This run uses the IHP SG13G2 PDK with a modified .lib file. The gates' delay, capacitance and power values were changed, so the results differ from those of the original IHP SG13G2. The other PDK files (.lef, .gds, wire RC) are unchanged.

### src/rtl/vt_pkg.sv
// rtl/vt_pkg.sv - shared constants, state encoding and helpers for vec_tester
package vt_pkg;

    // FSM state encoding
    typedef logic [3:0] vt_state_t;

    localparam logic [3:0] ST_IDLE   = 4'd0;
    localparam logic [3:0] ST_LD_CNT = 4'd1;
    localparam logic [3:0] ST_LD_DRV = 4'd2;
    localparam logic [3:0] ST_LD_EXP = 4'd3;
    localparam logic [3:0] ST_FETCH  = 4'd4;
    localparam logic [3:0] ST_DRIVE  = 4'd5;
    localparam logic [3:0] ST_SETTLE = 4'd6;
    localparam logic [3:0] ST_CHECK  = 4'd7;
    localparam logic [3:0] ST_TX     = 4'd8;

    // Command bytes accepted in IDLE
    localparam logic [7:0] CMD_LOAD = 8'h01;
    localparam logic [7:0] CMD_RUN  = 8'h02;

    // Report header and single-byte error replies
    localparam logic [7:0] RPT_HDR   = 8'hA5;
    localparam logic [7:0] ERR_CNT   = 8'hE1;
    localparam logic [7:0] ERR_TMO   = 8'hE2;
    localparam logic [7:0] ERR_EMPTY = 8'hE3;
    localparam logic [7:0] ERR_CMD   = 8'hEE;

    // Saturating 8-bit increment for the fail counter
    function automatic logic [7:0] sat_inc8(input logic [7:0] v);
        return (v == 8'hFF) ? v : v + 8'd1;
    endfunction

endpackage

### src/rtl/vt_pattern_mem.sv
// rtl/vt_pattern_mem.sv - DEPTH x 2*WIDTH pattern RAM, one write port, one registered read port
//
// Ports:
//   clk    - clock
//   we     - write enable, writes wdata to waddr
//   waddr  - write address
//   wdata  - {drive, expect} pair
//   re     - read enable, rdata updates on the next edge
//   raddr  - read address
//   rdata  - registered {drive, expect} pair, holds while re is low
module vt_pattern_mem #(
    parameter int WIDTH = 6,
    parameter int DEPTH = 16,
    parameter int AW    = 4
) (
    input  logic               clk,
    input  logic               we,
    input  logic [AW-1:0]      waddr,
    input  logic [2*WIDTH-1:0] wdata,
    input  logic               re,
    input  logic [AW-1:0]      raddr,
    output logic [2*WIDTH-1:0] rdata
);

    logic [2*WIDTH-1:0] mem [DEPTH];

    always_ff @(posedge clk) begin
        if (we) begin
            mem[waddr] <= wdata;
        end
        if (re) begin
            rdata <= mem[raddr];
        end
    end

endmodule

### src/rtl/vec_tester.sv
// rtl/vec_tester.sv - UART-loaded drive/expect vector tester with compare, fail count and report
//
// Optional feature macro: VT_TIMEOUT_EN (inter-byte load timeout of TIMEOUT cycles)
//
// Ports:
//   in_clk, in_rst            - clock, asynchronous active-low reset
//   in_rx_data, in_rx_valid   - received byte and its one-cycle strobe
//   out_tx_data, out_tx_valid - byte to transmit, held until in_tx_ready
//   in_tx_ready               - transmitter accept
//   in_start, in_abort        - one-cycle run / abort requests
//   out_drive, in_sense       - tester pin drive and sense vectors
//   out_busy                  - high whenever the FSM is not IDLE
//   out_status                - sticky OR of mismatch bits of the last run
module vec_tester
    import vt_pkg::*;
#(
    parameter int WIDTH   = 6,
    parameter int DEPTH   = 16,
    parameter int SETTLE  = 4,
    parameter int TIMEOUT = 1000000
) (
    input  logic             in_clk,
    input  logic             in_rst,
    input  logic [7:0]       in_rx_data,
    input  logic             in_rx_valid,
    output logic [7:0]       out_tx_data,
    output logic             out_tx_valid,
    input  logic             in_tx_ready,
    input  logic             in_start,
    input  logic             in_abort,
    output logic [WIDTH-1:0] out_drive,
    input  logic [WIDTH-1:0] in_sense,
    output logic             out_busy,
    output logic [WIDTH-1:0] out_status
);

    localparam int AW = (DEPTH > 1) ? $clog2(DEPTH) : 1;
    localparam int CW = $clog2(DEPTH + 1);
    localparam int SW = $clog2(SETTLE + 1);

    vt_state_t          state;
    logic [CW-1:0]      loaded;
    logic [CW-1:0]      ld_n;
    logic [CW-1:0]      idx;
    logic [WIDTH-1:0]   drv_hold;
    logic [SW-1:0]      settle_cnt;
    logic [7:0]         fail_cnt;
    logic [7:0]         ff_idx;
    logic [1:0]         tx_ptr;
    logic               tx_report;

    logic               run_req;
    logic               last_vec;
    logic               tmo_hit;
    logic               mem_we;
    logic               mem_re;
    logic [AW-1:0]      mem_waddr;
    logic [AW-1:0]      mem_raddr;
    logic [2*WIDTH-1:0] mem_wdata;
    logic [2*WIDTH-1:0] mem_rdata;
    logic [WIDTH-1:0]   exp_cur;
    logic [WIDTH-1:0]   drv_cur;
    logic [WIDTH-1:0]   diff;

    assign out_busy = (state != ST_IDLE);

    // in_start takes priority; a RUN byte in the same cycle is simply absorbed
    assign run_req  = in_start || (in_rx_valid && (in_rx_data == CMD_RUN));
    assign last_vec = (idx == loaded - CW'(1));

    // idx doubles as load write pointer and run vector pointer
    assign mem_we    = (state == ST_LD_EXP) && in_rx_valid && !in_abort && !tmo_hit;
    assign mem_waddr = AW'(idx);
    assign mem_wdata = {drv_hold, in_rx_data[WIDTH-1:0]};

    // Read is issued one cycle ahead of FETCH so the pair is already
    // on mem_rdata during FETCH and out_drive can change on DRIVE entry.
    // mem_rdata then holds through CHECK, which uses the expect half.
    assign mem_re    = ((state == ST_IDLE) && run_req && (loaded != '0)) ||
                       ((state == ST_CHECK) && !last_vec);
    assign mem_raddr = (state == ST_CHECK) ? AW'(idx + CW'(1)) : '0;

    assign drv_cur = mem_rdata[2*WIDTH-1:WIDTH];
    assign exp_cur = mem_rdata[WIDTH-1:0];
    assign diff    = in_sense ^ exp_cur;

    vt_pattern_mem #(
        .WIDTH (WIDTH),
        .DEPTH (DEPTH),
        .AW    (AW)
    ) u_mem (
        .clk   (in_clk),
        .we    (mem_we),
        .waddr (mem_waddr),
        .wdata (mem_wdata),
        .re    (mem_re),
        .raddr (mem_raddr),
        .rdata (mem_rdata)
    );

`ifdef VT_TIMEOUT_EN
    localparam int TW = $clog2(TIMEOUT + 1);

    logic [TW-1:0] tmo_cnt;
    logic          in_load;

    assign in_load = (state == ST_LD_CNT) || (state == ST_LD_DRV) || (state == ST_LD_EXP);
    assign tmo_hit = in_load && !in_rx_valid && (tmo_cnt == TW'(TIMEOUT - 1));

    always_ff @(posedge in_clk or negedge in_rst) begin
        if (!in_rst) begin
            tmo_cnt <= '0;
        end else if (!in_load || in_rx_valid) begin
            tmo_cnt <= '0;
        end else begin
            tmo_cnt <= tmo_cnt + TW'(1);
        end
    end
`else
    logic unused_timeout;

    assign tmo_hit        = 1'b0;
    assign unused_timeout = (TIMEOUT > 0);
`endif

    always_ff @(posedge in_clk or negedge in_rst) begin
        if (!in_rst) begin
            state        <= ST_IDLE;
            loaded       <= '0;
            ld_n         <= '0;
            idx          <= '0;
            drv_hold     <= '0;
            settle_cnt   <= '0;
            fail_cnt     <= '0;
            ff_idx       <= 8'hFF;
            tx_ptr       <= '0;
            tx_report    <= 1'b0;
            out_drive    <= '0;
            out_tx_data  <= '0;
            out_tx_valid <= 1'b0;
            out_status   <= '0;
        end else if (in_abort && (state != ST_IDLE)) begin
            // loaded only changes on the final pair, so an abort never touches it
            state        <= ST_IDLE;
            out_drive    <= '0;
            out_tx_valid <= 1'b0;
        end else begin
            case (state)
                ST_IDLE: begin
                    if (run_req) begin
                        if (loaded == '0) begin
                            out_tx_data  <= ERR_EMPTY;
                            out_tx_valid <= 1'b1;
                            tx_ptr       <= '0;
                            tx_report    <= 1'b0;
                            state        <= ST_TX;
                        end else begin
                            out_status <= '0;
                            fail_cnt   <= '0;
                            ff_idx     <= 8'hFF;
                            idx        <= '0;
                            state      <= ST_FETCH;
                        end
                    end else if (in_rx_valid) begin
                        if (in_rx_data == CMD_LOAD) begin
                            state <= ST_LD_CNT;
                        end else begin
                            out_tx_data  <= ERR_CMD;
                            out_tx_valid <= 1'b1;
                            tx_ptr       <= '0;
                            tx_report    <= 1'b0;
                            state        <= ST_TX;
                        end
                    end
                end

                ST_LD_CNT: begin
                    if (tmo_hit) begin
                        out_tx_data  <= ERR_TMO;
                        out_tx_valid <= 1'b1;
                        tx_ptr       <= '0;
                        tx_report    <= 1'b0;
                        state        <= ST_TX;
                    end else if (in_rx_valid) begin
                        if ((in_rx_data == 8'h00) || ({1'b0, in_rx_data} > 9'(DEPTH))) begin
                            out_tx_data  <= ERR_CNT;
                            out_tx_valid <= 1'b1;
                            tx_ptr       <= '0;
                            tx_report    <= 1'b0;
                            state        <= ST_TX;
                        end else begin
                            ld_n  <= CW'(in_rx_data);
                            idx   <= '0;
                            state <= ST_LD_DRV;
                        end
                    end
                end

                ST_LD_DRV: begin
                    if (tmo_hit) begin
                        out_tx_data  <= ERR_TMO;
                        out_tx_valid <= 1'b1;
                        tx_ptr       <= '0;
                        tx_report    <= 1'b0;
                        state        <= ST_TX;
                    end else if (in_rx_valid) begin
                        drv_hold <= in_rx_data[WIDTH-1:0];
                        state    <= ST_LD_EXP;
                    end
                end

                ST_LD_EXP: begin
                    if (tmo_hit) begin
                        out_tx_data  <= ERR_TMO;
                        out_tx_valid <= 1'b1;
                        tx_ptr       <= '0;
                        tx_report    <= 1'b0;
                        state        <= ST_TX;
                    end else if (in_rx_valid) begin
                        if (idx == ld_n - CW'(1)) begin
                            loaded <= ld_n;
                            state  <= ST_IDLE;
                        end else begin
                            idx   <= idx + CW'(1);
                            state <= ST_LD_DRV;
                        end
                    end
                end

                ST_FETCH: begin
                    out_drive <= drv_cur;
                    state     <= ST_DRIVE;
                end

                ST_DRIVE: begin
                    // SETTLE state lasts exactly SETTLE cycles
                    settle_cnt <= SW'(SETTLE - 1);
                    state      <= ST_SETTLE;
                end

                ST_SETTLE: begin
                    if (settle_cnt == '0) begin
                        state <= ST_CHECK;
                    end else begin
                        settle_cnt <= settle_cnt - SW'(1);
                    end
                end

                ST_CHECK: begin
                    if (diff != '0) begin
                        fail_cnt   <= sat_inc8(fail_cnt);
                        out_status <= out_status | diff;
                        // fail_cnt saturates and never wraps, so zero means first failure
                        if (fail_cnt == 8'd0) begin
                            ff_idx <= 8'(idx);
                        end
                    end
                    if (last_vec) begin
                        out_tx_data  <= RPT_HDR;
                        out_tx_valid <= 1'b1;
                        tx_ptr       <= '0;
                        tx_report    <= 1'b1;
                        state        <= ST_TX;
                    end else begin
                        idx   <= idx + CW'(1);
                        state <= ST_FETCH;
                    end
                end

                ST_TX: begin
                    // Drive is released one cycle after the last check so the
                    // final vector is held for a full vector period.
                    out_drive <= '0;
                    if (in_tx_ready) begin
                        if (!tx_report || (tx_ptr == 2'd2)) begin
                            out_tx_valid <= 1'b0;
                            state        <= ST_IDLE;
                        end else begin
                            tx_ptr      <= tx_ptr + 2'd1;
                            out_tx_data <= (tx_ptr == 2'd0) ? fail_cnt : ff_idx;
                        end
                    end
                end

                default: begin
                    state <= ST_IDLE;
                end
            endcase
        end
    end

endmodule

### config.mk
export PLATFORM = ihp-sg13g2
export DESIGN_NAME = vec_tester
export DESIGN_NICKNAME = d
export VERILOG_FILES = /design/src/rtl/vt_pkg.sv /design/src/rtl/vt_pattern_mem.sv /design/src/rtl/vec_tester.sv
export SDC_FILE = /design/constraint.sdc
export NUM_CORES = 1
export LEC_CHECK = 0
export BUFFER_PORTS_ARGS = -buffer_cell sg13g2_buf_4
export CAP_MARGIN = 30
export CORE_UTILIZATION = 60
export CTS_BUF_LIST = sg13g2_buf_4 sg13g2_buf_8
export CTS_CLUSTER_DIAMETER = 30
export DETAILED_ROUTE_END_ITERATION = 12
export LIB_FILES = /design/modified/sg13g2_stdcell_typ_1p20V_25C.lib
export PLACE_DENSITY = 0.8
export SLEW_MARGIN = 20
export SYNTH_ARGS = -nofsm -noshare
export SYNTH_HDL_FRONTEND = slang
export SYNTH_SLANG_ARGS = --single-unit
export TNS_END_PERCENT = 50
### constraint.sdc
create_clock -name in_clk -period 4.4 [get_ports in_clk]
set_input_delay 0.88 -clock in_clk [delete_from_list [all_inputs] [get_ports in_clk]]
set_output_delay 0.88 -clock in_clk [all_outputs]
set_load 0.005 [all_outputs]
### ihp-sg13g2_excerpts/config.mk
# Some lines of ihp-sg13g2/config.mk
# A value set with ?= is a default, which the design's own settings replace.
export DONT_USE_CELLS += \
sg13g2_lgcp_1 \
sg13g2_sighold \
sg13g2_slgcp_1 \
sg13g2_dfrbp_2
export IO_PLACER_V ?= Metal2
export IO_PLACER_H ?= Metal3
export MIN_ROUTING_LAYER    ?= Metal2
export MAX_ROUTING_LAYER    ?= Metal5
### ihp-sg13g2_excerpts/tech.lef
# Some lines of ihp-sg13g2/lef/sg13g2_tech.lef
LAYER Metal2
  TYPE ROUTING ;
  DIRECTION VERTICAL ;
  PITCH 0.48 ;
  WIDTH 0.20 ;
END Metal2
LAYER Metal3
  TYPE ROUTING ;
  DIRECTION HORIZONTAL ;
  PITCH 0.42 ;
  WIDTH 0.20 ;
END Metal3
LAYER Metal4
  TYPE ROUTING ;
  DIRECTION VERTICAL ;
  PITCH 0.48 ;
  WIDTH 0.20 ;
END Metal4
LAYER Metal5
  TYPE ROUTING ;
  DIRECTION HORIZONTAL ;
  PITCH 0.42 ;
  WIDTH 0.20 ;
END Metal5
# Some lines of ihp-sg13g2/lef/sg13g2_stdcell.lef
SITE CoreSite
  CLASS CORE ;
  SIZE 0.48 BY 3.78 ;
END CoreSite
### ihp-sg13g2_excerpts/setRC.tcl
# Some lines of ihp-sg13g2/setRC.tcl
# kohm/um and pF/um, for estimates until the routed wires are extracted.
set_layer_rc -layer Metal2 -resistance 2.53519E-03 -capacitance 1.69121E-04
set_layer_rc -layer Metal3 -resistance 1.54329E-03 -capacitance 1.82832E-04
set_layer_rc -layer Metal4 -resistance 6.31424E-04 -capacitance 1.66454E-04
set_layer_rc -layer Metal5 -resistance 6.84051E-04 -capacitance 8.57431E-05
set_wire_rc -signal -resistance 2.07259E-03 -capacitance 1.73072E-04
set_wire_rc -clock -resistance 2.48603E-03 -capacitance 1.44812E-04
### ihp-sg13g2_excerpts/modified/cells.lib
/* Modified .lib (not the original IHP SG13G2 values) */
/* An excerpt, not the whole library; the values are the modified ones that the flow read. It holds,
   for a selection of cell families, the type with the most instances after synthesis of run 1. It
   also covers part of the worst setup path after synthesis of run 1. Delay tables are given for
   some arcs of that path, cut to the rows and columns near its slews and loads. Of an arc's
   conditions, only those that set its delay on the path are kept. The other tables are samples, cut
   to their first index points. Everything else is left out. */
/* /design/modified/sg13g2_stdcell_typ_1p20V_25C.lib (modified) */
library (sg13g2_stdcell_typ_1p20V_25C) {
  delay_model : table_lookup;
  capacitive_load_unit (1,pf);
  leakage_power_unit : "1pW";
  time_unit : "1ns";
  voltage_unit : "1V";
  nom_voltage : 1.2;
  power_lut_template (POWER_7x7ds1) {
    variable_1 : input_transition_time;
    variable_2 : total_output_net_capacitance;
  }
  lu_table_template (TIMING_DELAY_7x7ds1) {
    variable_1 : input_net_transition;
    variable_2 : total_output_net_capacitance;
  }
  power_lut_template (passive_POWER_7x1ds1) {
    variable_1 : input_transition_time;
  }
  cell (sg13g2_a21oi_1) {
    area : 9.072;
    cell_leakage_power : 46.9356;
    pin (Y) {
      direction : "output";
      function : "!((A1*A2)+B1)";
    }
    pin (A1) {
      direction : "input";
      capacitance : 0.00364684;
      rise_capacitance : 0.00361296;
      fall_capacitance : 0.00368072;
    }
    pin (A2) {
      direction : "input";
      capacitance : 0.00368988;
      rise_capacitance : 0.00374594;
      fall_capacitance : 0.00363382;
    }
    pin (B1) {
      direction : "input";
      capacitance : 0.00348273;
      rise_capacitance : 0.00356805;
      fall_capacitance : 0.00339743;
    }
  }
  cell (sg13g2_a22oi_1) {
    area : 10.8486;
    pin (Y) {
      direction : "output";
      function : "!((A1*A2)+(B1*B2))";
      timing () {
        related_pin : "A1";
        timing_sense : negative_unate;
        timing_type : combinational;
        when : "(A2 * B1)";
        cell_rise (TIMING_DELAY_7x7ds1) {
          index_1 ("0.0186, 0.0966");
          index_2 ("0.001, 0.0234, 0.039");
          values ( \
            "0.0589421, 0.202249, 0.300558", \
            "0.0894105, 0.238553, 0.337268" \
          );
        }
      }
    }
    pin (A1) {
      direction : "input";
      capacitance : 0.00375537;
      rise_capacitance : 0.00372749;
      fall_capacitance : 0.00378325;
    }
    pin (A2) {
      direction : "input";
      capacitance : 0.00374578;
      rise_capacitance : 0.00380794;
      fall_capacitance : 0.00368364;
    }
    pin (B1) {
      direction : "input";
      capacitance : 0.00367582;
      rise_capacitance : 0.00384181;
      fall_capacitance : 0.00350985;
    }
    pin (B2) {
      direction : "input";
      capacitance : 0.00364862;
      rise_capacitance : 0.00372534;
      fall_capacitance : 0.00357192;
    }
  }
  cell (sg13g2_and2_1) {
    area : 9.072;
    cell_leakage_power : 101.831;
    pin (X) {
      direction : "output";
      function : "(A*B)";
      timing () {
        related_pin : "A";
        timing_sense : positive_unate;
        timing_type : combinational;
        cell_rise (TIMING_DELAY_7x7ds1) {
          index_1 ("0.0186, 0.0966");
          index_2 ("0.001, 0.0234, 0.039");
          values ( \
            "0.0510491, 0.104013, 0.137664", \
            "0.0758351, 0.129549, 0.163141" \
          );
        }
      }
    }
    pin (A) {
      direction : "input";
      capacitance : 0.00269511;
      rise_capacitance : 0.00269703;
      fall_capacitance : 0.00269318;
    }
    pin (B) {
      direction : "input";
      capacitance : 0.00268829;
      rise_capacitance : 0.00274487;
      fall_capacitance : 0.0026317;
    }
  }
  cell (sg13g2_buf_1) {
    area : 7.2576;
    cell_leakage_power : 87.1504;
    pin (X) {
      direction : "output";
      function : "A";
    }
    pin (A) {
      direction : "input";
      capacitance : 0.0026029;
      rise_capacitance : 0.00263664;
      fall_capacitance : 0.00256916;
    }
  }
  cell (sg13g2_buf_8) {
    area : 23.5872;
    pin (X) {
      direction : "output";
      function : "A";
      timing () {
        related_pin : "A";
        timing_sense : positive_unate;
        timing_type : combinational;
        cell_rise (TIMING_DELAY_7x7ds1) {
          index_1 ("0.0186, 0.0966, 0.174");
          index_2 ("0.001, 0.1872");
          values ( \
            "0.0530769, 0.122275", \
            "0.0889946, 0.15931", \
            "0.112362, 0.184543" \
          );
        }
      }
    }
    pin (A) {
      direction : "input";
      capacitance : 0.00985065;
      rise_capacitance : 0.0100152;
      fall_capacitance : 0.00968613;
    }
  }
  cell (sg13g2_dfrbpq_1) {
    area : 48.9888;
    cell_leakage_power : 209.312;
    pin (Q) {
      direction : "output";
      function : "IQ";
      timing () {
        related_pin : "CLK";
        timing_sense : non_unate;
        timing_type : rising_edge;
        cell_rise (TIMING_DELAY_7x7ds1) {
          index_1 ("0.0186, 0.0966, 0.174");
          index_2 ("0.001, 0.0234, 0.039");
          values ( \
            "0.123486, 0.175029, 0.209249", \
            "0.153168, 0.205165, 0.239476", \
            "0.173446, 0.225348, 0.25965" \
          );
        }
      }
    }
    pin (CLK) {
      direction : "input";
      capacitance : 0.00282507;
      rise_capacitance : 0.00302874;
      fall_capacitance : 0.00258746;
      internal_power () {
        rise_power (passive_POWER_7x1ds1) {
          index_1 ("0.0186, 0.0966, 0.174");
          values ( \
            "0.0142504, 0.013752, 0.0137861" \
          );
        }
      }
    }
    pin (D) {
      direction : "input";
      capacitance : 0.00144801;
      rise_capacitance : 0.00143772;
      fall_capacitance : 0.00145831;
    }
    pin (RESET_B) {
      direction : "input";
      capacitance : 0.00518839;
      rise_capacitance : 0.00519852;
      fall_capacitance : 0.00517995;
    }
    ff (IQ,IQN) {
      clear : "RESET_B'";
      clocked_on : "CLK";
      next_state : "D";
    }
  }
  cell (sg13g2_inv_1) {
    area : 5.4432;
    cell_leakage_power : 34.0217;
    pin (Y) {
      direction : "output";
      function : "!(A)";
      timing () {
        related_pin : "A";
        timing_sense : negative_unate;
        timing_type : combinational;
        cell_rise (TIMING_DELAY_7x7ds1) {
          index_1 ("0.0186, 0.0966");
          index_2 ("0.001, 0.0234");
          values ( \
            "0.0269398, 0.111215", \
            "0.0521818, 0.166866" \
          );
        }
      }
    }
    pin (A) {
      direction : "input";
      capacitance : 0.00237998;
      rise_capacitance : 0.00242294;
      fall_capacitance : 0.00233704;
    }
  }
  cell (sg13g2_mux2_1) {
    area : 18.144;
    cell_leakage_power : 157.657;
    pin (X) {
      direction : "output";
      function : "(!S*A0)+(S*A1)";
      timing () {
        related_pin : "A0";
        timing_sense : positive_unate;
        timing_type : combinational;
        cell_rise (TIMING_DELAY_7x7ds1) {
          index_1 ("0.0186, 0.0966");
          index_2 ("0.001, 0.0234, 0.039");
          values ( \
            "0.0762072, 0.144328, 0.187146", \
            "0.110464, 0.178905, 0.221816" \
          );
        }
      }
      internal_power () {
        related_pin : "S";
        rise_power (POWER_7x7ds1) {
          index_1 ("0.0186, 0.0966");
          index_2 ("0.001, 0.0234, 0.039");
          values ( \
            "0.0153397, 0.015983, 0.0160294", \
            "0.0151854, 0.015796, 0.0158947" \
          );
        }
      }
    }
    pin (A0) {
      direction : "input";
      capacitance : 0.00241908;
      rise_capacitance : 0.00245602;
      fall_capacitance : 0.00238213;
    }
    pin (A1) {
      direction : "input";
      capacitance : 0.00250961;
      rise_capacitance : 0.0025464;
      fall_capacitance : 0.00247282;
    }
    pin (S) {
      direction : "input";
      capacitance : 0.00439377;
      rise_capacitance : 0.00443403;
      fall_capacitance : 0.00435351;
    }
  }
  cell (sg13g2_nand2_1) {
    area : 7.2576;
    cell_leakage_power : 30.0609;
    pin (Y) {
      direction : "output";
      function : "!(A*B)";
    }
    pin (A) {
      direction : "input";
      capacitance : 0.00282821;
      rise_capacitance : 0.00286909;
      fall_capacitance : 0.00278734;
    }
    pin (B) {
      direction : "input";
      capacitance : 0.00291856;
      rise_capacitance : 0.00303411;
      fall_capacitance : 0.002803;
    }
  }
  cell (sg13g2_nand3_1) {
    area : 9.072;
    pin (Y) {
      direction : "output";
      function : "!(A*B*C)";
      timing () {
        related_pin : "B";
        timing_sense : negative_unate;
        timing_type : combinational;
        cell_fall (TIMING_DELAY_7x7ds1) {
          index_1 ("0.0186, 0.0966, 0.174, 0.3294");
          index_2 ("0.001, 0.0234");
          values ( \
            "0.0581131, 0.205621", \
            "0.086438, 0.243141", \
            "0.105116, 0.277526", \
            "0.130301, 0.336294" \
          );
        }
      }
    }
    pin (A) {
      direction : "input";
      capacitance : 0.00282217;
      rise_capacitance : 0.00285743;
      fall_capacitance : 0.00278692;
    }
    pin (B) {
      direction : "input";
      capacitance : 0.0029493;
      rise_capacitance : 0.00305261;
      fall_capacitance : 0.00284599;
    }
    pin (C) {
      direction : "input";
      capacitance : 0.00291959;
      rise_capacitance : 0.00303825;
      fall_capacitance : 0.00280093;
    }
  }
  cell (sg13g2_nor2_1) {
    area : 7.2576;
    cell_leakage_power : 59.7049;
    pin (Y) {
      direction : "output";
      function : "!(A+B)";
      timing () {
        related_pin : "A";
        timing_sense : negative_unate;
        timing_type : combinational;
        cell_rise (TIMING_DELAY_7x7ds1) {
          index_1 ("0.0186, 0.0966, 0.174");
          index_2 ("0.001, 0.0234");
          values ( \
            "0.0314609, 0.129688", \
            "0.049208, 0.15303", \
            "0.058851, 0.173397" \
          );
        }
      }
    }
    pin (A) {
      direction : "input";
      capacitance : 0.00340556;
      rise_capacitance : 0.00337364;
      fall_capacitance : 0.00343748;
    }
    pin (B) {
      direction : "input";
      capacitance : 0.00326935;
      rise_capacitance : 0.0033519;
      fall_capacitance : 0.00318678;
    }
  }
  cell (sg13g2_o21ai_1) {
    area : 9.072;
    cell_leakage_power : 55.7216;
    pin (Y) {
      direction : "output";
      function : "!((A1+A2)*B1)";
      timing () {
        related_pin : "A2";
        timing_sense : negative_unate;
        timing_type : combinational;
        cell_rise (TIMING_DELAY_7x7ds1) {
          index_1 ("0.0186, 0.0966, 0.174, 0.3294");
          index_2 ("0.001, 0.0234, 0.039");
          values ( \
            "0.0736896, 0.272619, 0.407907", \
            "0.110751, 0.31751, 0.453242", \
            "0.136763, 0.361362, 0.497646", \
            "0.174291, 0.44288, 0.587195" \
          );
        }
      }
      internal_power () {
        related_pin : "B1";
        rise_power (POWER_7x7ds1) {
          index_1 ("0.0186, 0.0966, 0.174");
          index_2 ("0.001, 0.0234");
          values ( \
            "0.00277909, 0.00362184", \
            "0.00252741, 0.00323452", \
            "0.00277073, 0.00299714" \
          );
        }
      }
    }
    pin (A1) {
      direction : "input";
      capacitance : 0.00407958;
      rise_capacitance : 0.00419166;
      fall_capacitance : 0.00396749;
    }
    pin (A2) {
      direction : "input";
      capacitance : 0.00404213;
      rise_capacitance : 0.00426832;
      fall_capacitance : 0.00381593;
    }
    pin (B1) {
      direction : "input";
      capacitance : 0.00388365;
      rise_capacitance : 0.00399254;
      fall_capacitance : 0.00377476;
    }
  }
  cell (sg13g2_or2_1) {
    area : 9.072;
    cell_leakage_power : 72.3838;
    pin (X) {
      direction : "output";
      function : "(A+B)";
    }
    pin (A) {
      direction : "input";
      capacitance : 0.00202437;
      rise_capacitance : 0.00201663;
      fall_capacitance : 0.00203212;
    }
    pin (B) {
      direction : "input";
      capacitance : 0.00188364;
      rise_capacitance : 0.00192615;
      fall_capacitance : 0.00184112;
    }
  }
  cell (sg13g2_or4_1) {
    area : 14.5152;
    pin (X) {
      direction : "output";
      function : "(A+B+C+D)";
      timing () {
        related_pin : "A";
        timing_sense : positive_unate;
        timing_type : combinational;
        cell_fall (TIMING_DELAY_7x7ds1) {
          index_1 ("0.0186, 0.0966");
          index_2 ("0.001, 0.0234");
          values ( \
            "0.141607, 0.207702", \
            "0.161508, 0.227587" \
          );
        }
      }
    }
    pin (A) {
      direction : "input";
      capacitance : 0.00212204;
      rise_capacitance : 0.00213284;
      fall_capacitance : 0.00211124;
    }
    pin (B) {
      direction : "input";
      capacitance : 0.00204766;
      rise_capacitance : 0.00207645;
      fall_capacitance : 0.00201889;
    }
    pin (C) {
      direction : "input";
      capacitance : 0.0020208;
      rise_capacitance : 0.0020626;
      fall_capacitance : 0.001979;
    }
    pin (D) {
      direction : "input";
      capacitance : 0.00195348;
      rise_capacitance : 0.00203899;
      fall_capacitance : 0.00186797;
    }
  }
  cell (sg13g2_tiehi) {
    area : 7.2576;
    cell_leakage_power : 30.775;
    pin (L_HI) {
      direction : "output";
      function : "1";
    }
  }
  cell (sg13g2_xor2_1) {
    area : 14.5152;
    cell_leakage_power : 114.587;
    pin (X) {
      direction : "output";
      function : "(A^B)";
      timing () {
        related_pin : "A";
        timing_sense : non_unate;
        timing_type : combinational;
        cell_rise (TIMING_DELAY_7x7ds1) {
          index_1 ("0.0186, 0.0966");
          index_2 ("0.001, 0.0234");
          values ( \
            "0.0833912, 0.270747", \
            "0.124022, 0.317749" \
          );
        }
      }
    }
    pin (A) {
      direction : "input";
      capacitance : 0.00654961;
      rise_capacitance : 0.00662756;
      fall_capacitance : 0.00647164;
    }
    pin (B) {
      direction : "input";
      capacitance : 0.0058546;
      rise_capacitance : 0.00594712;
      fall_capacitance : 0.00576207;
    }
  }
}
# results with the modified .lib
; ---- Word-level counts from Yosys, hierarchy flattened
; Memories as Yosys holds them, arrays and structs flattened. A register that Yosys moved wholly into a read port is not among the register bits.
; Index checks and enable logic that the tools add are counted.
[totals]
out_inout_bits = 22
elab_cells = 194
inputBits = 20
ram_bits = 192
regBits = 68
n_memories = 1
[classes]
reduce_logical = 42
magnitude_cmp = 1
bitwise_logic = 4
n_mux = 83
n_addsub = 6
n_eq_ne = 43
[memory_table]
columns = memory, depth, word_bits, rd, rd_clocked_by_memory_dff, wr, line_no
row1 = u_mem.mem, 16, 12, 1, 1, 1, vt_pattern_mem.sv:25  ; logic [2*WIDTH-1:0] mem [DEPTH];
[ops]
columns = cell, n
row1 = two-way mux 8 bit, 18
row2 = two-way mux 4 bit, 14
row3 = case mux 4 bit (9 select lines), 1
row4 = two-way mux 5 bit, 7
row5 = case mux 8 bit (2 select lines), 2
row6 = case mux 8 bit (4 select lines), 1
row7 = != test 2 bit (second input constant), 13
row8 = two-way mux 6 bit, 4
row9 = != test 3 bit (second input constant), 8
row10 = case mux 6 bit (2 select lines), 2
row11 = two-way mux 2 bit, 10
row12 = case mux 5 bit (4 select lines), 1
row13 = two-way mux 1 bit, 18
row14 = AND reduction 9 bit, 2
row15 = equality test 4 x 3 -> 1 bit (second input constant), 4
row16 = logical NOT 8 bit, 2
row17 = AND reduction 6 bit, 2
row18 = nonzero test 4 bit, 3
row19 = equality test 5 bit, 2
row20 = AND reduction 10 bit, 1
row21 = nonzero test 5 bit, 2
row22 = subtractor 5 x 1 -> 5 bit (second input constant), 2
row23 = != test 3 x 2 -> 1 bit (second input constant), 3
row24 = adder 8 x 1 -> 8 bit (second input constant), 1
row25 = 38 further kinds, 56

; ---- Logic depth before layout (Yosys ltp)
; Gate-level depths: netlist of run 1.
[depth]
word_depth = 6
ltp_mapped = 12
depth_no_buf = 7

; ---- Cells and area by module
; A second synthesis of run 1 with hierarchy kept.
[hier_totals]
cells_unflattened = 1077
area_unflattened_um2 = 24479.5
[by_module_without_submodules]
columns = module, instances, cells_each, area_per_inst_um2, seq_area_each_um2
row1 = vt_pattern_mem, 1, 651, 17617.6, 9993.7
row2 = vec_tester, 1, 426, 6861.9, 3233.3

; ---- Worst setup path after synthesis of run 1
; OpenSTA, ideal clock, no wires.
[synth_timing]
path_type = input port to flip-flop
startpoint = in in_rx_data[6]
endpoint = reg ff_idx[1]
slack_ns = 2.252
path_buffers = 4
required_time_ns = 4.291
stages = 10
t_arrival_ns = 2.038
setup_ns = 0.109
path_cell_list = or4_1 buf_2 o21ai_1 nand3_1 buf_4 a22oi_1 buf_2 buf_8 nand3_1 o21ai_1
[synth_between]
elab_chain_cells = 5
[synth_rtl]
columns = item, line_no
row1 = start: declaration, vec_tester.sv:24  ; input logic [7:0] in_rx_data,
row2 = equality test 8 x 2 -> 1 bit, vec_tester.sv:68  ; assign run_req = in_start || (in_rx_valid && (in_rx_data == CMD_RUN));
row3 = logical AND 1 bit, vec_tester.sv:68
row4 = logical OR 1 bit, vec_tester.sv:68
row5 = != test 2 bit (no source line), --
row6 = AND reduction 6 bit (no source line), --
row7 = end signal: assignment, vec_tester.sv:255  ; ff_idx <= 8'(idx);
row8 = end: declaration, vec_tester.sv:48  ; logic [7:0] ff_idx;
; Every way passes these cells.
; A chain may end at the register's enable or synchronous reset.

; ---- Worst setup path after layout of run 1
[layout_timing]
startpoint = reg idx[1]
endpoint = reg u_mem.rdata[5], read port of u_mem.mem
[layout_between]
elab_chain_cells = 4
elab_cells_between_ends = 6
classes_between = add/sub: 1 / eq/ne: 1 / mux: 1 / reduce/logical: 3
[layout_rtl]
columns = item, line_no
row1 = start: declaration, vec_tester.sv:44  ; logic [CW-1:0] idx;
row2 = start signal: assignment, vec_tester.sv:224  ; idx <= idx + CW'(1);
row3 = start signal: assignment, vec_tester.sv:265  ; idx <= idx + CW'(1);
row4 = branches (longest 4 deep; another with adder 5 x 1 -> 5 bit), --
row5 = end: declaration, vt_pattern_mem.sv:22  ; output logic [2*WIDTH-1:0] rdata
; Parallel ways; which one is timed is not known.

; ---- Use of the excerpt's cells after synthesis of run 1
[synth_cells_by_type]
columns = cell_type, n, area_um2
row1 = dfrbpq_1, 270, 13227.0
row2 = mux2_1, 240, 4354.6
row3 = o21ai_1, 124, 1124.9
row4 = nor2_1, 110, 798.3
row5 = nand2_1, 98, 711.2
row6 = buf_1, 90, 653.2
row7 = a21oi_1, 84, 762.0
row8 = nand3_1, 36, 326.6
row9 = inv_1, 28, 152.4
row10 = a22oi_1, 17, 184.4
row11 = and2_1, 16, 145.2
row12 = xor2_1, 15, 217.7
row13 = or2_1, 13, 117.9
row14 = buf_8, 5, 117.9
row15 = or4_1, 1, 14.5
row16 = tiehi, 1, 7.3
row17 = types not in the excerpt (18), 233, 2560.1
row18 = all cells, 1381, 25475.3

; ---- Slew, load and delay along the worst setup path after synthesis of run 1
; OpenSTA, ideal clock, no wires.
[synth_launch]
path_type = input port to flip-flop
port_arrival_ns = 0.8800
[synth_arcs]
columns = cell_type, arc, edges, in_slew_ns, fanout, output_load_pF, arc_delay_ns
row1 = or4_1, A->X, fall->fall, 0.0000, 1, 0.0030, 0.1426
row2 = buf_2, A->X, fall->fall, 0.0319, 3, 0.0105, 0.0761
row3 = o21ai_1, A2->Y, fall->rise, 0.0284, 3, 0.0090, 0.1501
row4 = nand3_1, B->Y, rise->fall, 0.1582, 1, 0.0041, 0.1246
row5 = buf_4, A->X, fall->fall, 0.0884, 10, 0.0307, 0.1109
row6 = a22oi_1, A1->Y, fall->rise, 0.0379, 1, 0.0031, 0.0798
row7 = buf_2, A->X, rise->rise, 0.0815, 7, 0.0291, 0.1234
row8 = buf_8, A->X, rise->rise, 0.0675, 10, 0.0342, 0.0881
row9 = nand3_1, B->Y, rise->fall, 0.0309, 3, 0.0114, 0.1320
row10 = o21ai_1, A2->Y, fall->rise, 0.1427, 1, 0.0014, 0.1305
[synth_capture]
t_arrival_ns = 2.0381
required_time_ns = 4.2906
slack_ns = 2.2525

# results with the modified .lib
==> results of run 1 <==
## per-layer routing
layer | global-route usage | up-vias
Metal3 | 0.1762 | 510
Metal4 | 0.006016 | 14
Metal5 | 0 | -
Metal2 | 0.2969 | 5250
Metal1 | - | 5596
## worst min path at each step
stage | from | to | slack [ps] | depth (start not counted)
after floorplan | settle_cnt[2] | settle_cnt[2] | 220 | 1
after CTS | out_status[3] | out_status[3] | 240 | 2
final | out_status[3] | out_status[3] | 240 | 2
after global placement | settle_cnt[2] | settle_cnt[2] | 230 | 1
after detailed placement | out_status[3] | out_status[3] | 230 | 2
after global routing | settle_cnt[2] | settle_cnt[2] | 250 | 1
## flip-flops by register name, summed over array words and instances, names as in the netlist, 2 cells and up
signal	cells
u_mem.mem	192
state	4
ff_idx	6
tx_ptr	2
idx	5
ld_n	5
loaded	5
fail_cnt	8
u_mem.rdata	12
out_tx_data	8
out_status	6
drv_hold	6
out_drive	6
settle_cnt	3
## worst register-to-register path, delay by kind of cell (launching register included)
family | cells | stage delay, ps
AND/OR/NAND/NOR | 3 | 360
buffers and inverters | 6 | 1180
XOR/XNOR | 1 | 330
flip-flops | 1 | 150
multiplexers | 1 | 130
AO/OA/AOI/OAI | 2 | 240
## power groups by stage
stage	logic (W)	clock network, W	registers, W
floorplan	0.000972	0	0.00480
global placement	0.00130	0	0.00484
detailed placement	0.00133	0	0.00485
CTS	0.00134	0.00410	0.00482
global route	0.00146	0.00423	0.00483
finish	0.00135	0.00410	0.00482
## metrics by stage
step	cells	hold slack [ps]	cell area (sq um)
after global placement	1626	229.8	27380
after global routing	1764	249.3	30080
final	1764	240.1	30080
after detailed placement	1626	234.8	27380
after CTS	1764	240.2	30080
after floorplan	1584	216.6	26950
## cells by family (layout without fill, tap and decap cells)
group / count (synthesis) / after routing / share of synthesized area
compound gates: 267 / 267 / 0.1042
flops: 270 / 270 / 0.5192
mux: 240 / 240 / 0.1709
other cells: 1 / 204 / 0.0002849
simple gates: 425 / 425 / 0.1439
buf+inv: 157 / 337 / 0.04943
xor+xnor: 21 / 21 / 0.01197
## layout make-up
type                            instances  share of cell area
Clock buffer                          103             0.08075
Inverter                               28            0.005066
Timing Repair Buffer                  171             0.05114
Tie cell                              204             0.04921
Clock inverter                         35            0.009107
Sequential cell                       270              0.4397
Multi-Input combinational cell        953              0.3651
## cell usage after synthesis (all sizes together) (14+ instances only)
cell type,count
a21o,14
a21oi,84
a221oi,28
a22oi,17
and2,16
buf,129
dfrbpq,270
inv,28
mux2,240
nand2,98
nand2b,30
nand3,36
nand4,22
nor2,111
nor3,48
nor4,19
o21ai,124
xor2,15
==> metrics.md, run 1 <==
| Metric | Value |
|---|---|
| Outcome | `finished, violations left` |
| Failing checks | `max-fanout violations` |
| Clock slew at reported path FFs | `about 30 ps` |
| Rows | `between 50 and 60` |
| Die H | `approximately 240 microns` |
| RSZ-0062 raised after global routing | `no` |
| GRT Total Usage | `0.1165` |
| Multi-input gate area | `between 0.01 and 0.015 sq mm` |
| Critical Path Source Type | `flip-flop` |
| Worst Path Required | `4630 ps` |
| Final Hold Fails | `0` |
| DR iter-0 viols | `slightly below 800` |
| First-pass GRT wire length | `79000 microns` |
| Period utilization | `0.5638` |
| Remaining global-route overflow | `0` |
| DRC Markers | `0` |
| Setup CP Type | `reg -> reg` |
| Final WL | `around 51000 microns` |
| Initial Utilization | `0.6075` |
| Tapcells | `0` |
| I/O pins | `42` |
| Mean Syn Cell Area | `around 18 sq um` |
| CP max FO | `8` |
| Post-Synthesis Cell Area | `0.02548 sq mm` |
| Power Total | `between 0.01 and 0.015 W` |
| Switching Fraction | `0.1652` |
| CTS Sinks | `270` |
| Share of layout cells above drive strength 1 | `0.09637` |
| Max Root-Sink Buffers | `3` |
| I/O Buffers | `slightly above 40` |
| Detail-routed via count per cell | `between 6 and 7` |
| CTS H-tree lvls | `4` |
| Critical Path Max Stage Delay | `~330 ps` |
| Register area | `between 0.01 and 0.015 sq mm` |
| Die ar. | `~0.058 sq mm` |
| Pleak | `slightly above 500 nW` |
| Highest metal used | `Metal5` |
| Synthesis Warnings | `1` |
| GPL Wtd Cong | `around 0.47` |
| Fin util | `0.7174` |
| Net Sw Power | `0.001696 W` |
| Register bit total from synthesis | `270` |
| Endpoint class of the critical path | `flip-flop` |
| Worst min path class | `reg -> reg` |
| Number of max-cap violations | `0` |
| Worst setup path end | `u_mem.rdata[5]` |
| CTS resizes | `0` |
| Buf+Inv Stages, Crit Path | `6` |
| Slack of the critical path | `between 1500 and 2000 ps` |
| Ant. Diodes | `0` |
| Internal Power | `~0.0086 W` |
| RR Startpoint | `idx[1]` |
| PD cells | `between 300 and 400 mW/mm^2` |
| Worst Max-Slew Pin Slew | `between 600 and 700 ps` |
| Most frequent cells in the layout | `270 x dfrbpq_1, 240 x mux2_1, 204 x tiehi, 130 x buf_1, 124 x o21ai_1` |
| Max VDD drop | `roughly 8.0 mV` |
| Max-fanout violation count | `1` |
| Number of global-route vias before repair | `about 11000` |
| Post-synthesis sequential area ratio | `0.5192` |
| Metal3 wire len | `22070 microns` |
| Max Fclk | `403.1 MHz` |
| Final ANT Viol Nets | `0` |
| Setup-failing EPs final | `0` |
| Number of different library cells in the post-synthesis netlist | `34` |
| Synth-to-Final Area Change | `18.09%` |
| Sequential share of power | `0.469` |
| Comb pwr share | `0.131` |
| Final-layout fill cell count | `between 1500 and 2000` |
| Post-synth top area share | `0.5192` |
| DR WL Metal4 | `3173 microns` |
| Clock Power Share | `0.400` |
| Setup WS pre-CTS | `about 1800 ps` |
| Levels on crit path | `13` |
| Normalized max-slew margin | `0.7281` |
| Hpwl dp | `around 37000 microns` |
| Most used cell, CP | `buf_1` |
| Crit. Startpoint | `idx[1]` |
| Wire per inst | `approximately 29 microns` |
| Max Slew Vio Count | `0` |
| CTS tree | `done` |
| Die width | `about 240 microns` |
| Insertion delay to the later sink of the worst-skew pair | `330 ps` |
| Number of post-CTS setup repair buffers | `0` |
| Reg2Reg Setup Slack | `around 1900 ps` |
| Main synth FF type | `dfrbpq_1` |
| Via count | `11370` |
| Crit path cell chain | `buf_1 -> buf_1 -> and2_1 -> xnor2_1 -> buf_1 -> buf_1 -> buf_1 -> buf_1 -> nor3_1 -> o21ai_1 -> nand3_1 -> a21oi_1 -> mux2_1` |
| CTS Buf Count | `84` |
| Synth area leaders | `dfrbpq_1 52%, mux2_1 17%, o21ai_1 4.4%` |
| CTS Root Cell | `buf_8` |
| Final setup TNS | `0 ps` |
| Top delay family on crit path | `buffers and inverters` |
| Drt pass-1 iters | `5` |
| CTS Hold Bufs | `0` |
| Worst Path Arrival | `between 2000 and 3000 ps` |
| Tmin final | `2481 ps` |
| Nets@finish | `between 1500 and 2000` |
| DRT Metal2 WL | `roughly 26000 microns` |
| Top cell type by total area after synthesis | `dfrbpq_1` |
| Largest net degree at the start of global routing | `17` |
| R2r worst-path depth | `13` |
| Initial antenna violation count | `0` |
| Synthesized instance count | `about 1400` |
| Core Area | `approximately 0.042 sq mm` |
| CP max stage cell | `xnor2_1` |
| Final clock skew | `12.08 ps` |
| Most common cell after layout, fill and taps aside | `dfrbpq_1` |
| RR Endpoint | `u_mem.rdata[5]` |
Power figures use the tool's default switching activity.
==> run 2: changes to the inputs <==
- ABC_AREA: default -> 1
- CORE_UTILIZATION: 60 -> 57
- clock period: 4.4 -> 2.2 ns (I/O delays scaled with it)
# results with the modified .lib
==> run 2 against run 1 <==
  * Largest cell class unchanged
  * Synthesized cell count up 23%
  * Sequential share of layout area up 0.14 points
  * Maximum frequency rose by 34%
  * Total power rose by 110%
  * The run still ends with max-fanout violations unresolved
  * Register-to-register slack got worse by 1600 ps
  * Sequential power grew 120%
  * Hold slack worse by 26 ps
  * Clock skew down 2.9 ps
  * Flip-flop and latch count did not move
  * Die area up 3.4%
  * Final area shrank 0.31%
  * Highest routed layer unchanged
==> metrics.md, run 2 <==
| Metric | Value |
|---|---|
| Outcome | `finished, violations left` |
| Failing checks | `max-fanout violations` |
| Synth area leaders | `dfrbpq_1 53%, nor2_1 13%, nor3_1 6.5%` |
| Initial Utilization | `0.5771 (-0.03044)` |
| CTS Buf Count | `89 (+6.0%)` |
| Placed cell area | `0.02725 sq mm (-0.50%)` |
| Post-synthesis sequential area ratio | `0.5256 (+0.006390)` |
| Clock Power Share | `0.371 (-0.029)` |
| Most frequent cells in the layout | `446 x nor2_1, 270 x dfrbpq_1, 204 x tiehi, 180 x nor3_1, 170 x nand2_1` |
| Period utilization | `0.8406 (+0.2768)` |
| Normalized max-slew margin | `0.8140 (+0.08592)` |
| Worst Max-Slew Pin Slew | `466.4 ps (-215.4 ps)` |
| Switching Fraction | `0.1902 (+0.02501)` |
| Final Hold Fails | `0 (unchanged)` |
| Critical Path Max Stage Delay | `300 ps (-30 ps)` |
| DR iter-0 viols | `875 (+11%)` |
| Rows | `55 (+1.9%)` |
| Commonest cells post-synth | `446 x nor2_1, 270 x dfrbpq_1, 180 x nor3_1` |
| Ant. Diodes | `0 (unchanged)` |
| Synth-to-Final Area Change | `19.18%` |
| Number of global-route vias before repair | `12161 (+9.5%)` |
| CTS resizes | `0 (unchanged)` |
| Top flop regs | `u_mem.mem: 192 flops, u_mem.rdata: 12 flops` |
| Pleak | `565.1 nW (+9.3%)` |
| Top cell type by total area after synthesis | `dfrbpq_1` |
| GRT Total Usage | `0.1121 (-0.004437)` |
| Share of layout cells above drive strength 1 | `0.1139 (+0.01749)` |
| Setup-failing EPs final | `0 (unchanged)` |
| Max-fanout violation count | `1 (unchanged)` |
| Die ar. | `0.06008 sq mm (+3.4%)` |
| Final ANT Viol Nets | `0 (unchanged)` |
| Number of max-cap violations | `0 (unchanged)` |
| Nets@finish | `2108 (+22%)` |
| Detail-routed via count per cell | `5.839 (-9.4%)` |
| Buf+Inv Stages, Crit Path | `4 (-2)` |
| Slack of the critical path | `350.6 ps (-1568 ps)` |
| Final-layout fill cell count | `2075 (+17%)` |
| PD cells | `734.4 mW/mm^2 (+120%)` |
| Final WL | `51260 microns (about the same)` |
| CTS Root Cell | `buf_8` |
| Initial antenna violation count | `0 (unchanged)` |
| CTS Sinks | `270 (unchanged)` |
| Max VDD drop | `15.99 mV (+99%)` |
| Insertion delay to the later sink of the worst-skew pair | `320 ps (about the same)` |
| Critical Path Source Type | `flip-flop` |
| Post-synth top area share | `0.5256 (+0.006390)` |
| Via count | `12514 (+10%)` |
| Count leader, synth | `nor2_1` |
| Net Sw Power | `0.004189 W (+150%)` |
| Mean Syn Cell Area | `14.83 sq um (-20%)` |
| Max Root-Sink Buffers | `3 (unchanged)` |
| Wire per inst | `23.92 microns (-18%)` |
| Final setup TNS | `0 ps (unchanged)` |
| Most common cell after layout, fill and taps aside | `nor2_1` |
| Most used cell, CP | `nor2_1` |
| Worst Path Required | `2430 ps (-2200 ps)` |
| CP max FO | `8 (unchanged)` |
| CP max stage cell | `nand2_1` |
| GPL Wtd Cong | `0.5119 (+9.2%)` |
| Top delay family on crit path | `simple AND/OR/NAND/NOR gates` |
| Largest net degree at the start of global routing | `17 (unchanged)` |
| Final clock skew | `9.137 ps (-2.943 ps)` |
| Tmin final | `1849 ps (-631.5 ps)` |
| RSZ-0062 raised after global routing | `no` |
| DRC Markers | `0 (unchanged)` |
| Max Slew Vio Count | `0 (unchanged)` |
| Die H | `245.1 microns (+1.7%)` |
| Comb pwr share | `0.153 (+0.022)` |
| Drt pass-1 iters | `5 (unchanged)` |
| Number of post-CTS setup repair buffers | `0 (unchanged)` |
| Core Area | `0.04361 sq mm (+4.0%)` |
| Remaining global-route overflow | `0 (unchanged)` |
| Internal Power | `0.01784 W (+110%)` |
| Sequential share of power | `0.475 (+0.006)` |
| Crit path cell chain | `inv_1 -> nor3_1 -> buf_1 -> nand2_1 -> buf_2 -> buf_1 -> nor2_1 -> nor3_1 -> nor3_1 -> nor2_1 -> nor2_1 -> nor2b_1 -> nor2_1` |
| I/O Buffers | `41 (unchanged)` |
| Worst Path Arrival | `2080 ps (-630 ps)` |
| Largest reg by FF count | `u_mem.mem` |
| CTS H-tree lvls | `4 (unchanged)` |
| Hpwl dp | `38030 microns (+2.0%)` |
| Endpoint class of the critical path | `flip-flop` |
| CTS tree | `done` |
| Setup CP Type | `reg -> reg` |
| Register bit total from synthesis | `270 (unchanged)` |
| CTS Hold Bufs | `0 (unchanged)` |
| Synthesis Warnings | `1 (unchanged)` |
| Main synth FF type | `dfrbpq_1` |
| Max Fclk | `540.7 MHz (+34%)` |
| Cell area after layout | `0.02999 sq mm (-0.31%)` |
| First-pass GRT wire length | `80870 microns (+2.4%)` |
| Number of different library cells in the post-synthesis netlist | `32 (-5.9%)` |
| Synthesized instance count | `1697 (+23%)` |
| Setup WS pre-CTS | `393.5 ps (-1407 ps)` |
| Tapcells | `0 (unchanged)` |
| Max reg flops | `192 (unchanged)` |
| Worst min path class | `reg -> reg` |
| Die width | `245.1 microns (+1.7%)` |
| I/O pins | `42 (unchanged)` |
| Clock slew at reported path FFs | `30 ps (about the same)` |
| Post-Synthesis Cell Area | `0.02517 sq mm (-1.2%)` |
[run 2: logic make-up (layout without fill, tap and decap cells)]
logic type,count (synthesis),after routing,share of synthesized area
and+or+nand+nor,932,932,0.2988
xor gates and xnor gates,8,8,0.004614
other,1,204,0.0002884
buffers and inverters,214,457,0.07231
AOI/OAI and AO/OA,272,272,0.09834
DFF,270,270,0.5256
[run 2: path summary, 6_finish.rpt]
kind | startpoint | end | slack (ps) | cells past startpoint
worst max-delay path | state[2] | u_mem.rdata[2] | 350 | 13
worst min-delay path | settle_cnt[2] | settle_cnt[2] | 210 | 1
worst max register to register | state[2] | u_mem.rdata[2] | 350 | 13
worst min register to register | settle_cnt[2] | settle_cnt[2] | 210 | 1
max in group asynchronous | in_rst | ff_idx[1] | 1310 | 3
min in group asynchronous | in_rst | loaded[2] | 300 | 1
[run 2: area by class of cell]
class	count	area [sq um]	share of cell area
Multi-Input combinational cell	1212	10110	0.3371
Clock inverter	44	341.1	0.01137
Sequential cell	270	13230	0.4410
Timing Repair Buffer	199	1760	0.05868
Tie cell	204	1481	0.04936
Inverter	112	665.9	0.02220
Clock buffer	102	2406	0.08022
[run 2: power by group through the flow]
stage | combinational (W) | sequential, W | clock [W]
floorplan | 0.00254 | 0.0103 | 0
global placement | 0.00323 | 0.0105 | 0
detailed placement | 0.00331 | 0.0105 | 0
CTS | 0.00334 | 0.0105 | 0.00818
global route | 0.00372 | 0.0105 | 0.00842
finish | 0.00338 | 0.0105 | 0.00818
[run 2: metrics by stage]
step	total power, W	instances	hold WS [ps]	utilization
4_1_cts	0.02199	2143	214.4	0.6877
3_3_place_gp	0.01373	1997	210.1	0.6248
2_1_floorplan	0.01287	1900	199.8	-
6_report	0.02203	2143	213.8	0.6877
5_1_grt	0.02267	2143	227.6	0.6877
3_5_place_dp	0.01383	1997	208.9	0.6248
[run 2: routing by layer]
metal / routed length, microns / share of wire / vias to the layer above / global-route usage
Metal2: 26680 / 0.52 / 5732 / 0.2889
Metal4: 2959 / 0.058 / 10 / 0.005040
Metal3: 21570 / 0.42 / 439 / 0.1679
Metal5: 50 / 0.00098 / - / 0
Metal1: - / - / 6333 / -
==> run 3: changes to the inputs <==
- clock period: 2.2 -> 1.5 ns (I/O delays scaled with it)
# results with the modified .lib
==> run 3 against run 2 <==
  * Via count grew 2.1%
  * Wire length grew 3.7%
  * Largest power group unchanged
  * Final area increased by 3.6%
  * Total power increased by 49%
  * Flip-flop and latch count is the same
  * First-iteration DRC count rose by 8.0%
  * The run still ends with max-fanout violations unresolved
  * Critical endpoint is now u_mem.rdata[3]
==> metrics.md, run 3 (same netlist as run 2, synthesis figures left out) <==
| Metric | Value |
|---|---|
| Max VDD drop | `45.25 mV (+180%)` |
| Hpwl dp | `39500 microns (+3.9%)` |
| Fin util | `0.7128 (+0.02505)` |
| DR WL Metal4 | `3212 microns (+8.6%)` |
| GPL Wtd Cong | `0.5221 (+2.0%)` |
| Synth-to-Final Area Change | `23.52%` |
| Comb pwr share | `0.165 (+0.012)` |
| Power Total | `0.03292 W (+49%)` |
| DRC Markers | `0 (unchanged)` |
| Pleak | `548.1 nW (-3.0%)` |
| Top flop regs | `u_mem.mem: 192 flops, u_mem.rdata: 12 flops` |
| CTS Buf Count | `85 (-4.5%)` |
| Final Hold Fails | `0 (unchanged)` |
| Initial Utilization | `0.5771 (unchanged)` |
| Die width | `245.1 microns (unchanged)` |
| Detail-routed via count per cell | `5.793 (-0.79%)` |
| Die ar. | `0.06008 sq mm (unchanged)` |
| Rows | `55 (unchanged)` |
| Sequential share of power | `0.464 (-0.011)` |
| Final clock skew | `9.315 ps (+0.1782 ps)` |
| Net Sw Power | `0.006273 W (+50%)` |
| Largest net degree at the start of global routing | `17 (unchanged)` |
| Tmin final | `1431 ps (-418.2 ps)` |
| Placed cell area | `0.02809 sq mm (+3.1%)` |
| Endpoint class of the critical path | `flip-flop` |
| I/O pins | `42 (unchanged)` |
| Normalized max-slew margin | `0.8602 (+0.04623)` |
| Largest reg by FF count | `u_mem.mem` |
| Max Root-Sink Buffers | `3 (unchanged)` |
| Post-Place Cells | `2054 (+2.9%)` |
| Fin cells | `2205 (+2.9%)` |
| Tapcells | `0 (unchanged)` |
| Die H | `245.1 microns (unchanged)` |
| Switching Fraction | `0.1906 (+0.0003876)` |
| Internal Power | `0.02664 W (+49%)` |
| Nets@finish | `2171 (+3.0%)` |
| Number of max-cap violations | `0 (unchanged)` |
| Ant. Diodes | `0 (unchanged)` |
| Via count | `12774 (+2.1%)` |
| Worst Path Arrival | `1660 ps (-420 ps)` |
| Failing checks | `max-fanout violations` |
| Core Area | `0.04361 sq mm (unchanged)` |
| Drt pass-1 iters | `5 (unchanged)` |
| Max reg flops | `192 (unchanged)` |
| Share of layout cells above drive strength 1 | `0.1501 (+0.03625)` |
| PD cells | `1059 mW/mm^2 (+44%)` |
| Highest metal used | `Metal5` |
| Max Slew Vio Count | `0 (unchanged)` |
| DR iter-0 viols | `945 (+8.0%)` |
| Final-layout fill cell count | `2015 (-2.9%)` |
| Setup-failing EPs final | `0 (unchanged)` |
| CP max FO | `8 (unchanged)` |
| CTS Hold Bufs | `0 (unchanged)` |
| First-pass GRT wire length | `83400 microns (+3.1%)` |
| Clock Power Share | `0.371 (about the same)` |
| CTS Sinks | `270 (unchanged)` |
| Initial antenna violation count | `0 (unchanged)` |
| Outcome | `finished, violations left` |
| Final ANT Viol Nets | `0 (unchanged)` |
| Critical Path Source Type | `flip-flop` |
| CTS Root Cell | `buf_8` |
| Cell area after layout | `0.03108 sq mm (+3.6%)` |
| Remaining global-route overflow | `0 (unchanged)` |
| I/O Buffers | `41 (unchanged)` |
| Number of global-route vias before repair | `12479 (+2.6%)` |
| Most common cell after layout, fill and taps aside | `nor2_1` |
| Metal3 wire len | `22100 microns (+2.4%)` |
| Insertion delay to the later sink of the worst-skew pair | `330 ps (about the same)` |
| Setup CP Type | `reg -> reg` |
| CTS H-tree lvls | `4 (unchanged)` |
| Final WL | `53130 microns (+3.7%)` |
| GRT Total Usage | `0.1158 (+0.003719)` |
| Worst Max-Slew Pin Slew | `350.5 ps (-115.9 ps)` |
| Clock slew at reported path FFs | `20 ps (about the same)` |
| Most frequent cells in the layout | `439 x nor2_1, 269 x dfrbpq_1, 204 x tiehi, 177 x nor3_1, 169 x nand2_1` |
| RSZ-0062 raised after global routing | `yes` |
| CTS tree | `done` |
| Worst Path Required | `1730 ps (-700 ps)` |
| Worst min path class | `in -> async` |
| Wire per inst | `24.10 microns (+0.75%)` |
| Period utilization | `0.9541 (+0.1135)` |
| DRT Metal2 WL | `27790 microns (+4.2%)` |
| Max Fclk | `698.7 MHz (+29%)` |
| Max-fanout violation count | `1 (unchanged)` |
run 3: layout make-up:
cell class,instances,area [sq um],share of cell area
sequential,270,13230,0.4256
clock inverter,37,313.9,0.01010
tie,204,1481,0.04763
timing repair buffer,266,2763,0.08890
multi-input combinational,1212,10170,0.3272
inverter,112,675.0,0.02171
clock buffer,104,2453,0.07892
run 3: through the flow:
stage | setup slack, ps | TNS, ps | hold WS, ps
6_report | 68.79 | 0 | 158.3
5_1_grt | -26.80 | -121.4 | 128.4
4_1_cts | 15.30 | 0 | 138.0
3_5_place_dp | -43.62 | -107.8 | 218.6
3_3_place_gp | -12.55 | -17.56 | 210.2
2_1_floorplan | 264.0 | 0 | 199.8
run 3: routing by layer:
layer   vias to the layer above  global-route usage
Metal1                     6465                   -
Metal5                        -                   0
Metal3                      472              0.1697
Metal2                     5833              0.3033
Metal4                        4            0.005256
run 3: timing repair:
action,in CTS,in global routing
setup buffers,0,10
endpoints found under the setup margin,10,72
gates resized for setup,2,34
pin swaps,0,10
run 3: critical path, cell delays in order (launching register included):
cell and delay, ps:
dfrbpq_1 190, nand2_2 100, buf_1 80, nor2_1 90, nor2_2 70, nand2_2 50
buf_8 90, buf_4 120, buf_4 110, nor2_1 30, nor3_1 100, nor3_1 50
nor2_1 100, nor2_1 70, nor2b_1 60, nor2_1 30
run 3: path summary, 6_finish.rpt:
| path | slack (ps) | cells past startpoint | endpoint | from |
|---|---|---|---|---|
| setup / recovery | 70 | 15 | u_mem.rdata[3] | idx[0] |
| hold / removal | 160 | 1 | loaded[3] | in_rst |
| setup reg to reg | 70 | 15 | u_mem.rdata[3] | idx[0] |
| hold reg to reg | 230 | 1 | settle_cnt[2] | settle_cnt[2] |
| max in group asynchronous | 870 | 3 | out_status[2] | in_rst |
| min in group in_clk | 160 | 3 | u_mem.mem[15][3] | in_rx_data[3] |
run 3: power by group through the flow:
stage	Clock (W)	Combinational, W	Sequential (W)
finish	0.0122	0.00543	0.0153
global route	0.0126	0.00596	0.0154
CTS	0.0122	0.00531	0.0153
detailed placement	0	0.00526	0.0153
global placement	0	0.00511	0.0153
floorplan	0	0.00372	0.0152
